$ cat src/rtl/fan_pkg.sv
// Shared constants, FSM/debug types and slot packing for the fan network
// (fan_line_gen and fan_adder).
package fan_pkg;

  localparam int CTRL_W     = 4;
  localparam int CTRL_VALID = 3;
  localparam int CTRL_START = 2;
  localparam int CTRL_END   = 1;
  localparam int CTRL_LAST  = 0;

  // Packing is done at this fixed width and then truncated to the real slot width.
  localparam int PACK_W = 128;

  typedef enum logic [1:0] {
    ST_FILL  = 2'd0,
    ST_PEEK  = 2'd1,
    ST_FLUSH = 2'd2
  } fan_state_e;

  typedef struct packed {
    fan_state_e state;
    logic       rdy_en;
    logic       prev_valid;
  } fan_dbg_t;

  function automatic int line_width(input int dw_data, input int dw_row, input int dw_ctrl);
    return dw_data + dw_row + dw_ctrl;
  endfunction

  // Slot layout is {ctrl, row, data} with data in the low bits.
  function automatic logic [PACK_W-1:0] pack_slot(
    input logic [CTRL_W-1:0] ctrl,
    input logic [63:0]       row,
    input logic [63:0]       data,
    input int                dw_row,
    input int                dw_data
  );
    logic [PACK_W-1:0] d;
    logic [PACK_W-1:0] r;
    logic [PACK_W-1:0] c;
    d = PACK_W'(data) & ((PACK_W'(1) << dw_data) - PACK_W'(1));
    r = (PACK_W'(row) & ((PACK_W'(1) << dw_row) - PACK_W'(1))) << dw_data;
    c = PACK_W'(ctrl) << (dw_row + dw_data);
    return c | r | d;
  endfunction

endpackage

$ cat src/rtl/fan_seg_flag.sv
// Segment boundary flags for one product, from its neighbours in the stream.
module fan_seg_flag #(
  parameter int DW_ROW = 5
) (
  input  logic              prev_valid,
  input  logic [DW_ROW-1:0] prev_row,
  input  logic [DW_ROW-1:0] row,
  input  logic              next_valid,
  input  logic [DW_ROW-1:0] next_row,
  input  logic              last,
  output logic              seg_start,
  output logic              seg_end
);

  assign seg_start = !prev_valid || (prev_row != row);
  assign seg_end   = last || (next_valid && (next_row != row));

endmodule

$ cat src/rtl/fan_line_gen.sv
// Packs a stream of row-tagged partial products into NUM_IN-slot beats with
// per-slot segment control bits for the fan adder array.
module fan_line_gen
  import fan_pkg::*;
#(
  parameter int DW_DATA = 8,
  parameter int DW_ROW  = 5,
  parameter int DW_CTRL = 4,
  parameter int DW_LINE = line_width(DW_DATA, DW_ROW, DW_CTRL),
  parameter int NUM_IN  = 6
) (
  input  logic                      clk,
  input  logic                      rst_n,
  input  logic                      in_valid,
  output logic                      in_ready,
  input  logic [DW_DATA-1:0]        in_data,
  input  logic [DW_ROW-1:0]         in_row,
  input  logic                      in_last,
  output logic                      out_valid,
  input  logic                      out_ready,
  output logic [NUM_IN*DW_LINE-1:0] out_line
);

  // Handshake: a transfer happens on a rising edge where valid && ready are both
  // high; a producer holds its payload stable until then, and ready never
  // depends combinationally on valid of the same port.

  localparam int CW = $clog2(NUM_IN + 1);

  fan_state_e state;
  fan_state_e state_nx;
  fan_dbg_t   dbg;

  logic [CW-1:0]     cnt;
  logic              rdy_en;
  logic              prev_valid;
  logic [DW_ROW-1:0] prev_row;

  logic [DW_DATA-1:0] buf_data [NUM_IN];
  logic [DW_ROW-1:0]  buf_row  [NUM_IN];
  logic [NUM_IN-1:0]  buf_start;
  logic [NUM_IN-1:0]  buf_end;
  logic [NUM_IN-1:0]  buf_last;

  logic accept;
  logic load;
  logic new_start;
  logic new_end;
  logic prev_end;
  logic unused_start;

  logic [DW_CTRL-1:0]        ctrl_v;
  logic [NUM_IN*DW_LINE-1:0] line_nx;

  assign dbg = '{state: state, rdy_en: rdy_en, prev_valid: prev_valid};

  // Flags for the incoming product (start, and end when it closes the tile).
  fan_seg_flag #(.DW_ROW(DW_ROW)) u_new_flag (
    .prev_valid (dbg.prev_valid),
    .prev_row   (prev_row),
    .row        (in_row),
    .next_valid (1'b0),
    .next_row   (in_row),
    .last       (in_last),
    .seg_start  (new_start),
    .seg_end    (new_end)
  );

  // End flag of the most recently stored product, now that its successor is visible.
  fan_seg_flag #(.DW_ROW(DW_ROW)) u_prev_flag (
    .prev_valid (1'b0),
    .prev_row   (prev_row),
    .row        (prev_row),
    .next_valid (in_valid),
    .next_row   (in_row),
    .last       (1'b0),
    .seg_start  (unused_start),
    .seg_end    (prev_end)
  );

  always_ff @(posedge clk or negedge rst_n) begin
    if (!rst_n) begin
      state <= ST_FILL;
    end else begin
      state <= state_nx;
    end
  end

  always_comb begin
    state_nx = state;
    case (state)
      ST_FILL: begin
        if (accept) begin
          if (in_last) begin
            state_nx = ST_FLUSH;
          end else if (cnt == CW'(NUM_IN - 1)) begin
            state_nx = ST_PEEK;
          end
        end
      end
      ST_PEEK:  if (in_valid) state_nx = ST_FLUSH;
      ST_FLUSH: if (load) state_nx = ST_FILL;
      default:  state_nx = ST_FILL;
    endcase
  end

  always_comb begin
    in_ready = 1'b0;
    load     = 1'b0;
    case (dbg.state)
      ST_FILL:  in_ready = dbg.rdy_en && (cnt < CW'(NUM_IN));
      ST_FLUSH: load = !out_valid || out_ready;
      default: ;
    endcase
  end

  assign accept = in_valid && in_ready;

  // rdy_en keeps in_ready low while reset is held and for the release cycle.
  always_ff @(posedge clk or negedge rst_n) begin
    if (!rst_n) begin
      rdy_en     <= 1'b0;
      cnt        <= '0;
      prev_valid <= 1'b0;
      prev_row   <= '0;
      buf_start  <= '0;
      buf_end    <= '0;
      buf_last   <= '0;
    end else begin
      rdy_en <= 1'b1;
      if (load) begin
        cnt <= '0;
      end else if (accept) begin
        cnt <= cnt + CW'(1);
      end
      if (accept) begin
        prev_row   <= in_row;
        prev_valid <= !in_last;
      end
      for (int i = 0; i < NUM_IN; i++) begin
        if (accept && cnt == CW'(i)) begin
          buf_start[i] <= new_start;
          buf_end[i]   <= new_end;
          buf_last[i]  <= in_last;
        end
        if (accept && cnt == CW'(i + 1)) begin
          buf_end[i] <= prev_end;
        end
      end
      if (state == ST_PEEK && in_valid) begin
        buf_end[NUM_IN-1] <= prev_end;
      end
    end
  end

  // Payload storage needs no reset: slots at or above cnt are never emitted.
  always_ff @(posedge clk) begin
    for (int i = 0; i < NUM_IN; i++) begin
      if (accept && cnt == CW'(i)) begin
        buf_data[i] <= in_data;
        buf_row[i]  <= in_row;
      end
    end
  end

  always_comb begin
    line_nx = '0;
    ctrl_v  = '0;
    for (int i = 0; i < NUM_IN; i++) begin
      ctrl_v             = '0;
      ctrl_v[CTRL_VALID] = 1'b1;
      ctrl_v[CTRL_START] = buf_start[i];
      ctrl_v[CTRL_END]   = buf_end[i];
      ctrl_v[CTRL_LAST]  = buf_last[i];
      if (CW'(i) < cnt) begin
        line_nx[i*DW_LINE +: DW_LINE] =
          DW_LINE'(pack_slot(ctrl_v, 64'(buf_row[i]), 64'(buf_data[i]), DW_ROW, DW_DATA));
      end
    end
  end

  always_ff @(posedge clk or negedge rst_n) begin
    if (!rst_n) begin
      out_valid <= 1'b0;
      out_line  <= '0;
    end else if (load) begin
      out_valid <= 1'b1;
      out_line  <= line_nx;
    end else if (out_ready) begin
      out_valid <= 1'b0;
    end
  end

endmodule

$ cat config.mk
export PLATFORM = asap7
export DESIGN_NAME = fan_line_gen
export DESIGN_NICKNAME = d
export VERILOG_FILES = /design/src/rtl/fan_pkg.sv /design/src/rtl/fan_seg_flag.sv /design/src/rtl/fan_line_gen.sv
export SDC_FILE = /design/constraint.sdc
export NUM_CORES = 1
export LEC_CHECK = 0
export BUFFER_PORTS_ARGS = -buffer_cell BUFx2_ASAP7_75t_R
export CAP_MARGIN = 20
export CORE_AREA = 3 3 22.4 22.6
export CORNER = BC
export DETAILED_ROUTE_END_ITERATION = 6
export DIE_AREA = 0 0 25.4 25.6
export GPL_TIMING_DRIVEN = 0
export PLACE_DENSITY = 0.64
export SLEW_MARGIN = 20
export SYNTH_ARGS = -nofsm -noshare
export SYNTH_HDL_FRONTEND = slang
export SYNTH_HIERARCHICAL = 1
export SYNTH_MINIMUM_KEEP_SIZE = 0
export SYNTH_SLANG_ARGS = --single-unit
export TNS_END_PERCENT = 20
$ cat constraint.sdc
# times in ps, capacitances in fF
create_clock -name clk -period 260 [get_ports clk]
set_clock_uncertainty 20 [all_clocks]
set_input_delay 13 -clock clk [delete_from_list [all_inputs] [get_ports clk]]
set_output_delay 13 -clock clk [all_outputs]
set_load 10 [all_outputs]
==> results of run 1 <==
-- metal layers --
metal	track usage	part of all wire
M3	0.1132	0.46
M4	0.02368	0.12
M6	0	0
M2	0.1326	0.38
M7	0	0
M5	0.01420	0.040
-- worst register-to-register path: cells and delay by family, from the launching register on --
kind	cells	stage delay [ps]
buffers and inverters	4	90
DFF	1	62
AOI/OAI and AO/OA	2	51
-- registers in the layout, indices dropped and copies added (netlist names) --
| name | count |
|---|---|
| prev_valid | 1 |
| prev_row | 5 |
| buf_row | 30 |
| out_valid | 1 |
| rdy_en | 1 |
| buf_end | 6 |
| out_line | 102 |
| buf_start | 6 |
| buf_last | 6 |
| state | 2 |
| cnt | 3 |
| buf_data | 48 |
-- through the flow --
stage	area, sq um	worst slack (ps)	util	total power [mW]
finish	160.6	11.00	0.4334	6.215
global route	160.6	1.956	0.4334	6.421
CTS	160.6	9.338	0.4334	6.268
detailed placement	147.8	28.99	0.3987	5.239
global placement	147.1	30.36	0.3969	5.226
floorplan	134.1	51.46	-	4.662
-- final timing paths --
| kind | end | slack (ps) | cells past startpoint |
|---|---|---|---|
| min in group asynchronous | out_line[56] | 9 | 7 |
| worst min-delay path | prev_row[3] | 2 | 5 |
| worst min register to register | out_line[76] | 13 | 1 |
| worst max register to register | out_line[57] | 23 | 6 |
| max in group asynchronous | out_line[86] | 125 | 8 |
| worst max-delay path | in_ready | 11 | 5 |
-- layout by cell type (no fill, tap or decap), types with 13 or more instances in the layout --
cell type,n
AO21x1,19
BUFx2,246
BUFx3,19
BUFx8,23
DFFASRHQNx1,133
DFFHQNx1,78
INVx1,120
NAND2x1,87
NOR2x1,20
OA21x2,84
OAI21x1,38
OAI22x1,64
OR3x1,38
TIEHIx1,134
XOR2x2,13
-- final cells by class --
type                    count  area (sq um)
inverters                 121         5.322
well taps                 142         4.141
repair buffers            218         16.42
plain buffers              55         5.613
flip-flops and latches    211         73.16
fillers                  1934         210.0
multi-input cells         410         44.09
tie cells                 136         5.949
clock buffers              44         5.905
-- power by group through the flow --
stage | logic [mW] | clock network (mW) | registers, mW
after CTS | 2.79 | 0.977 | 2.50
after global routing | 2.87 | 1.01 | 2.54
after global placement | 2.69 | 0 | 2.54
final | 2.75 | 0.966 | 2.50
after floorplan | 2.18 | 0 | 2.48
after detailed placement | 2.71 | 0 | 2.53
-- what timing repair did --
| item | CTS | global route |
|---|---|---|
| hold buffers | 95 | 0 |
| hold endpoints to repair | 296 | 0 |
| setup buffers | 0 | 0 |
==> run_results.csv, run 1 <==
group,metric,value,unit
setup_path,critPathLaunchType,"flop",
detailed_routing,routed_via_density,6.520,
sta,finalSetupViolCount,0,
sta,slew_headroom,0.6467,
power,p_comb_frac,0.442,
placed_design,dp_cells,1198,
hold_path,hold_class,"input pin to flop",
setup_path,cpMaxStageDelayCell,"DFFASRHQNx1",
setup_path,cp_top_family,"simple AND/OR/NAND/NOR gates",
run_status,status,"finished clean",
power,power_frac_clock,0.155,
power,p_switching,2.602,mW
global_route,grt_overflow_total,0,
sta,rsz0062_at_grt,"no",
placed_design,routabilityCongestion,0.5464,
setup_path,crit_top_cell,"NOR2x1",
die,core_area,370.6,sq um
sta,setup_tns,0,ps
power,vdd_ir_drop_max,7.906,mV
die,die_h,25.60,um
sta,period_share,0.9577,
placed_design,portBuffers,121,
setup_path,cp_data_arrival_time,216,ps
placed_design,hpwl,2260,um
die,chipWidth,25.40,um
setup_path,critPathKind,"flop to output pin",
sta,post-route-min-period,249.0,ps
detailed_routing,firstDrtPassIters,4,
setup_path,reg2reg_from,"state[1]",
setup_path,crit_required,227,ps
sta,report.final.slew_viol_count,0,
detailed_routing,wl_m2,1214,um
clock_tree,cts_buffers,24,
clock_tree,ctsHtreeMaxLevel,1,
power,switching_share,0.4187,
synth,netlist_instances,799,
setup_path,critPathCaptureType,"output pin",
finish,finalNonFillerCells,1337,
global_route,grt_pass1_wl,4764,um
sta,holdWs,1.728,ps
clock_tree,cts.repair.resized,0,
synth,yosysWarnings,34,
synth,avgSynthCellArea,0.1605,sq um
detailed_routing,wl_per_cell,2.400,um
global_route,grt_usage,0.05823,
finish,nets,1195,
power,powerDensity,38700,nW/um^2
power,leakagePower,80.94,nW
clock_tree,cts.path.max_buffers,3,
clock_tree,clkLatencyLatePin,71,ps
die,io-pin-count,122,
setup_path,slowest_delay,41,ps
detailed_routing,final_antenna_net_count,0,
die,die_area,650.2,sq um
setup_path,critPathLaunch,"cnt[2]",
hold_path,hp-start,"in_row[3]",
setup_path,crit_buf_inv,2,
sta,fmax,4016,MHz
power,p_int,3.613,mW
flow_run,drv_cap,0,
detailed_routing,m3_length,1488,um
detailed_routing,vias,8717,
die,rows,71,
setup_path,crit_chain,"BUFx4f > NOR2x1 > NOR2x1 > AND3x1 > BUFx2",
synth,syn-cell-area,128.3,sq um
detailed_routing,totalWireLength,3209,um
power,p_seq_frac,0.402,
finish,drive_gt1_frac,0.3649,
clock_tree,cts.sinks,211,
die,start_util,0.3461,
finish,syn_to_final_growth,25.20,%
global_route,grt_max_degree,60,
detailed_routing,drcViolationCount,0,
global_route,grt_pass1_vias,7939,
sta,tightest_slew,113.1,ps
setup_path,path_max_fanout,10,
detailed_routing,routed-wl-m4,379,um
sta,hold_violations,0,
detailed_routing,drtIter0Drc,180,
clock_tree,root_buffer,"BUFx4",
clock_tree,cts.clk_slew.worst_paths,12,ps
finish,n_antenna_cell,0,
clock_tree,tritoncts,"built",
Note: power is estimated with default switching activity, not from simulation.
==> run 2: changes to the inputs <==
--- a/config.mk
+++ b/config.mk
@@ -7,16 +7,15 @@
 export LEC_CHECK = 0
 export BUFFER_PORTS_ARGS = -buffer_cell BUFx2_ASAP7_75t_R
 export CAP_MARGIN = 20
-export CORE_AREA = 3 3 22.4 22.6
+export CORE_AREA = 3 3 22.2 22.4
 export CORNER = BC
 export DETAILED_ROUTE_END_ITERATION = 6
-export DIE_AREA = 0 0 25.4 25.6
+export DIE_AREA = 0 0 25.2 25.4
 export GPL_TIMING_DRIVEN = 0
+export MAX_ROUTING_LAYER = M5
 export PLACE_DENSITY = 0.64
 export SLEW_MARGIN = 20
 export SYNTH_ARGS = -nofsm -noshare
 export SYNTH_HDL_FRONTEND = slang
-export SYNTH_HIERARCHICAL = 1
-export SYNTH_MINIMUM_KEEP_SIZE = 0
 export SYNTH_SLANG_ARGS = --single-unit
 export TNS_END_PERCENT = 20
==> run 2 against run 1 <==
Against the previous run:
- the run now ends with negative hold slack unresolved
- non-clock buffer count decreased by 3
- power shrank 6.6%
- die area is 1.6% lower
- routed wire length increased by 1.2%
- synthesized cell count up 0.38%
- clock power up 2%
- sequential cell count is the same
- maximum frequency is 2.9% higher
- largest power group unchanged
- utilization grew 0.62 points
- global-route usage increased by 1.9 points
- register-to-register slack worse by 3 ps
- critical endpoint unchanged
==> run_results.csv, run 2 <==
group,metric,value,unit
run_status,status,"finished, violations left",
run_status,violations,"negative hold slack",
clock_tree,cts.repair.resized,0,
synth,synthTopCellsByArea,"DFFASRHQNx1 40%, DFFHQNx1 18%, OAI22x1 9.4%",
detailed_routing,routed_via_density,6.620,
clock_tree,cts.clk_slew.worst_paths,12,ps
detailed_routing,final_antenna_net_count,0,
synth,ys_ff_latch,211,
sta,post-route-min-period,241.9,ps
finish,nets,1190,
clock_tree,tritoncts,"built",
power,switching_share,0.4155,
die,core_area,362.3,sq um
sta,finalSetupViolCount,0,
clock_tree,holdBufCountCts,94,
detailed_routing,vias,8804,
power,power_frac_clock,0.169,
synth,yosys.area.top_type_share,0.3958,
setup_path,critPathLaunchType,"flop",
sta,rsz0062_at_grt,"no",
sta,holdWs,-0.3495,ps
finish,largest_register,"out_line",
placed_design,hpwl,2291,um
placed_design,portBuffers,114,
finish,nFillCells,1837,
synth,synthArstFlopShare,0.6303,
clock_tree,cts.sinks,211,
die,start_util,0.3516,
die,io-pin-count,122,
sta,period_share,0.9303,
power,p_seq_frac,0.410,
synth,synthFlopType,"DFFASRHQNx1",
global_route,grt_max_degree,56,
clock_tree,root_buffer,"BUFx4",
synth,yosys-top-cells-count,"142 x INVx1, 133 x DFFASRHQNx1, 82 x OAI22x1",
placed_design,routabilityCongestion,0.5798,
finish,final_common_cell,"BUFx2",
finish,syn_to_final_growth,25.01,%
die,die_h,25.40,um
synth,yosys.area.top_type,"DFFASRHQNx1",
finish,seqCellArea,73.16,sq um
power,p_int,3.392,mW
global_route,grt_overflow_total,0,
sta,report.final.slew_viol_count,0,
detailed_routing,wl_per_cell,2.443,um
hold_path,hold_class,"input pin to async pin",
sta,fmax,4134,MHz
sta,hold_violations,1,
synth,yosysWarnings,1,
synth,synth.distinct_cells,39,
finish,final_cell_mix,"244 x BUFx2, 142 x INVx1, 134 x TIEHIx1, 133 x DFFASRHQNx1, 82 x OAI22x1",
setup_path,path_max_fanout,7,
setup_path,crit_required,227,ps
finish,drive_gt1_frac,0.3353,
synth,ys_seq_area_frac,0.5743,
clock_tree,clkLatencyLatePin,71,ps
die,rows,70,
power,p_switching,2.412,mW
synth,avgSynthCellArea,0.1588,sq um
flow_run,drv_cap,0,
sta,slew_headroom,0.6492,
clock_tree,ctsHtreeMaxLevel,1,
finish,utilization,0.4395,
clock_tree,cts_setup_buffers,0,
detailed_routing,drtIter0Drc,174,
global_route,grt_usage,0.07746,
finish,reg_top3,"out_line x102, buf_data x48, buf_row x30",
sta,setup_tns,0,ps
die,die_area,640.1,sq um
global_route,grt_pass1_vias,7872,
power,powerDensity,36450,nW/um^2
setup_path,cp_data_arrival_time,209,ps
die,chipWidth,25.20,um
power,vdd_ir_drop_max,6.277,mV
synth,syn-cell-area,127.4,sq um
setup_path,critPathKind,"flop to output pin",
synth,yosysMostFrequentCell,"INVx1",
synth,netlist_instances,802,
finish,n_antenna_cell,0,
power,leakagePower,76.83,nW
finish,multi_input_area,41.99,sq um
detailed_routing,totalWireLength,3249,um
clock_tree,cts_buffers,24,
sta,tightest_slew,112.3,ps
finish,largest_reg_flops,102,
power,p_comb_frac,0.420,
global_route,grt_pass1_wl,4839,um
detailed_routing,firstDrtPassIters,4,
detailed_routing,drcViolationCount,0,
setup_path,critPathCaptureType,"output pin",
clock_tree,cts.path.max_buffers,3,
==> run 2: final timing paths <==
path / from / depth (start not counted) / slack, ps / to
setup / recovery: rdy_en / 3 / 18 / in_ready
min in group clk: in_last / 6 / 3 / buf_last[0]
setup reg to reg: cnt[0] / 7 / 20 / buf_last[4]
max in group asynchronous: rst_n / 7 / 134 / out_line[58]
hold reg to reg: buf_data[2][1] / 1 / 12 / out_line[35]
hold / removal: rst_n / 6 / -0.3 / out_line[21]
==> run 2: power by group through the flow <==
| stage | clock, mW | sequential (mW) | combinational (mW) |
|---|---|---|---|
| 6_report | 0.983 | 2.38 | 2.44 |
| 3_5_place_dp | 0 | 2.41 | 2.38 |
| 4_1_cts | 0.995 | 2.38 | 2.47 |
| 2_1_floorplan | 0 | 2.36 | 1.93 |
| 3_3_place_gp | 0 | 2.41 | 2.37 |
| 5_1_grt | 1.03 | 2.41 | 2.55 |
==> run 2: area by class of cell <==
class                      instances  share of cell area
timing repair buffer             211             0.09989
tap                              140             0.02564
buffer                            59             0.03635
clock inverter                     1           0.0006409
tie                              134             0.03681
clock buffer                      43             0.03736
inverter                         145             0.04019
multi-input combinational        386              0.2637
sequential                       211              0.4594
==> run 2: cells by family (layout without fill, tap and decap cells) <==
logic type,after synthesis,after routing,share of synthesized area
AOI/OAI and AO/OA,233,233,0.2157
buffers and inverters,204,459,0.09569
xor gates and xnor gates,4,4,0.005036
other,1,134,0.0003434
and+or+nand+nor,149,149,0.1088
DFF,211,211,0.5743
==> run 2: stage by stage <==
stage | total power [mW] | setup slack, ps | hold slack, ps | cells | cell area [sq um]
floorplan | 4.293 | 49.66 | -23.90 | 935 | 133.2
global placement | 4.784 | 33.76 | 14.57 | 1189 | 145.6
detailed placement | 4.796 | 34.16 | 6.437 | 1191 | 146.3
CTS | 5.844 | 12.67 | 0.3431 | 1329 | 159.2
global route | 5.995 | 9.921 | 1.454 | 1330 | 159.2
finish | 5.804 | 18.13 | -0.3495 | 1330 | 159.2
==> run 2: per-layer routing <==
layer	track usage	wire, um	up-vias
M1	-	-	3240
M3	0.1144	1499	482
M2	0.1408	1285	4982
M5	0.01615	129	0
M7	-	0	-
M6	-	0	0
M4	0.01849	334	100
==> run 2: critical path: stages (launching register included) <==
cell         delay [ps]
DFFASRHQNx1          54
INVx1                28
AND4x1               27
BUFx2                27
==> run 3: changes to the inputs <==
--- a/config.mk
+++ b/config.mk
@@ -6,7 +6,6 @@
 export NUM_CORES = 1
 export LEC_CHECK = 0
 export BUFFER_PORTS_ARGS = -buffer_cell BUFx2_ASAP7_75t_R
-export CAP_MARGIN = 20
 export CORE_AREA = 3 3 22.2 22.4
 export CORNER = BC
 export DETAILED_ROUTE_END_ITERATION = 6
==> constraint.sdc (replaced) <==
# times in ps, capacitances in fF
create_clock -name clk -period 260 [get_ports clk]
set_clock_uncertainty 20 [all_clocks]
set_input_delay 26 -clock clk [delete_from_list [all_inputs] [get_ports clk]]
set_output_delay 26 -clock clk [all_outputs]
set_load 10 [all_outputs]
==> run 3 against run 2 <==
Against the previous run:
- critical endpoint unchanged
- design area decreased by 0.76%
- utilization decreased by 0.33 points
- sequential cell count unchanged
- maximum frequency decreased by 3.1%
- sequential share of layout area increased by 0.35 points
- clock-buffer cell count unchanged
- via count decreased by 1.3%
- sequential power about the same
- register-to-register slack about the same
- the run now ends clean
==> run_results.csv, run 3 (synthesized netlist as in run 2, its figures left out) <==
group,metric,value,unit
run_status,status,"finished clean",
detailed_routing,routed-wl-m4,342,um
setup_path,path_max_fanout,10,
setup_path,cp_data_arrival_time,204,ps
detailed_routing,wl_per_cell,2.465,um
clock_tree,cts.clk_slew.worst_paths,13,ps
detailed_routing,routed_via_density,6.620,
clock_tree,cts.sinks,211,
global_route,grt_pass1_vias,7774,
power,vdd_ir_drop_max,6.264,mV
die,chipWidth,25.20,um
sta,fmax,4005,MHz
setup_path,critPathLaunchType,"flop",
finish,final_common_cell,"BUFx2",
clock_tree,cts.path.max_buffers,3,
detailed_routing,firstDrtPassIters,4,
detailed_routing,m3_length,1490,um
setup_path,cpMaxStageDelayCell,"DFFASRHQNx1",
finish,fin_area,158.0,sq um
die,core_area,362.3,sq um
sta,finalSetupViolCount,0,
finish,drive_gt1_frac,0.3265,
finish,nFillCells,1826,
power,leakagePower,76.13,nW
global_route,grt_overflow_total,0,
sta,hold_violations,0,
sta,rsz0062_at_grt,"no",
setup_path,crit_chain,"BUFx4f > OR2x2 > AND4x1 > BUFx3",
sta,setup_ws,10.32,ps
die,io-pin-count,122,
sta,tightest_slew,108.1,ps
placed_design,portBuffers,114,
sta,period_share,0.9603,
sta,post-route-min-period,249.7,ps
sta,holdWs,2.415,ps
detailed_routing,vias,8692,
sta,setup_tns,0,ps
detailed_routing,wl_m2,1278,um
die,start_util,0.3516,
setup_path,critPathKind,"flop to output pin",
hold_path,hold_class,"input pin to flop",
finish,reg_top3,"out_line x102, buf_data x48, buf_row x30",
detailed_routing,drtIter0Drc,153,
placed_design,routabilityCongestion,0.5798,
power,powerDensity,36690,nW/um^2
sta,report.final.slew_viol_count,0,
setup_path,critPathCaptureType,"output pin",
clock_tree,clkLatencyLatePin,71,ps
finish,n_antenna_cell,0,
global_route,grt_pass1_wl,4808,um
detailed_routing,top_layer,"M5",
clock_tree,cts_setup_buffers,0,
power,fin_total_pwr,5.798,mW
finish,final_cell_mix,"226 x BUFx2, 141 x INVx1, 134 x TIEHIx1, 133 x DFFASRHQNx1, 82 x OAI22x1",
clock_tree,tritoncts,"built",
flow_run,drv_cap,0,
placed_design,placed_cell_area,146.3,sq um
finish,largest_register,"out_line",
clock_tree,root_buffer,"BUFx4",
die,rows,70,
detailed_routing,final_antenna_net_count,0,
placed_design,dp_slack,34.16,ps
sta,slew_headroom,0.6620,
placed_design,hpwl,2291,um
finish,nets,1173,
clock_tree,cts_buffers,24,
die,die_h,25.40,um
global_route,grt_usage,0.07708,
setup_path,crit_required,214,ps
clock_tree,ctsHtreeMaxLevel,1,
detailed_routing,drcViolationCount,0,
finish,syn_to_final_growth,24.06,%
setup_path,slowest_delay,44,ps
detailed_routing,totalWireLength,3237,um
finish,largest_reg_flops,102,
global_route,grt_max_degree,56,
die,die_area,640.1,sq um
run 3: area by class of cell:
cell class | instances | area (sq um) | area share
buffer | 59 | 5.788 | 0.03663
clock buffer | 43 | 5.949 | 0.03764
clock inverter | 1 | 0.1021 | 0.0006458
inverter | 145 | 6.415 | 0.04059
multi-input combinational | 386 | 41.99 | 0.2657
sequential | 211 | 73.16 | 0.4630
tap | 140 | 4.082 | 0.02583
tie | 134 | 5.861 | 0.03709
timing repair buffer | 194 | 14.68 | 0.09291
run 3: timing repair:
| item | in CTS | in global routing |
|---|---|---|
| hold buffers | 78 | 0 |
| endpoints found under the setup margin | 1 | 1 |
| hold endpoints to repair | 243 | 0 |
| gates resized for setup | 1 | 1 |
run 3: path summary, 6_finish.rpt:
kind	startpoint	to	slack, ps	cells after the start
worst max-delay path	cnt[1]	in_ready	10	4
worst min-delay path	in_row[4]	prev_row[4]	2	5
worst max register to register	cnt[0]	buf_last[4]	20	7
worst min register to register	buf_data[2][1]	out_line[35]	12	1
max in group asynchronous	rst_n	out_line[58]	133	6
min in group asynchronous	rst_n	out_line[20]	4	5
run 3: worst max-delay path, delay by kind of cell, from the launching register on:
kind	cells	cell delay, ps
buf+inv	2	43
flops	1	44
simple gates	2	42
run 3: power breakdown:
group | switching (mW) | leakage [nW] | internal [mW]
logic | 1.54 | 45.0 | 0.894
registers | 0.440 | 26.1 | 1.94
clock network | 0.429 | 4.95 | 0.554
total | 2.41 | 76.1 | 3.39
run 3: stage by stage:
step	cells	utilization
after floorplan	935	-
after global placement	1189	0.4019
after detailed placement	1191	0.4037
after CTS	1313	0.4361
after global routing	1313	0.4362
final	1313	0.4362
run 3: layer usage:
layer,up-vias,GRT usage
M1,3206,-
M2,4940,0.1397
M3,452,0.1137
M4,94,0.01914
M5,0,0.01591
M6,0,-
M7,-,-
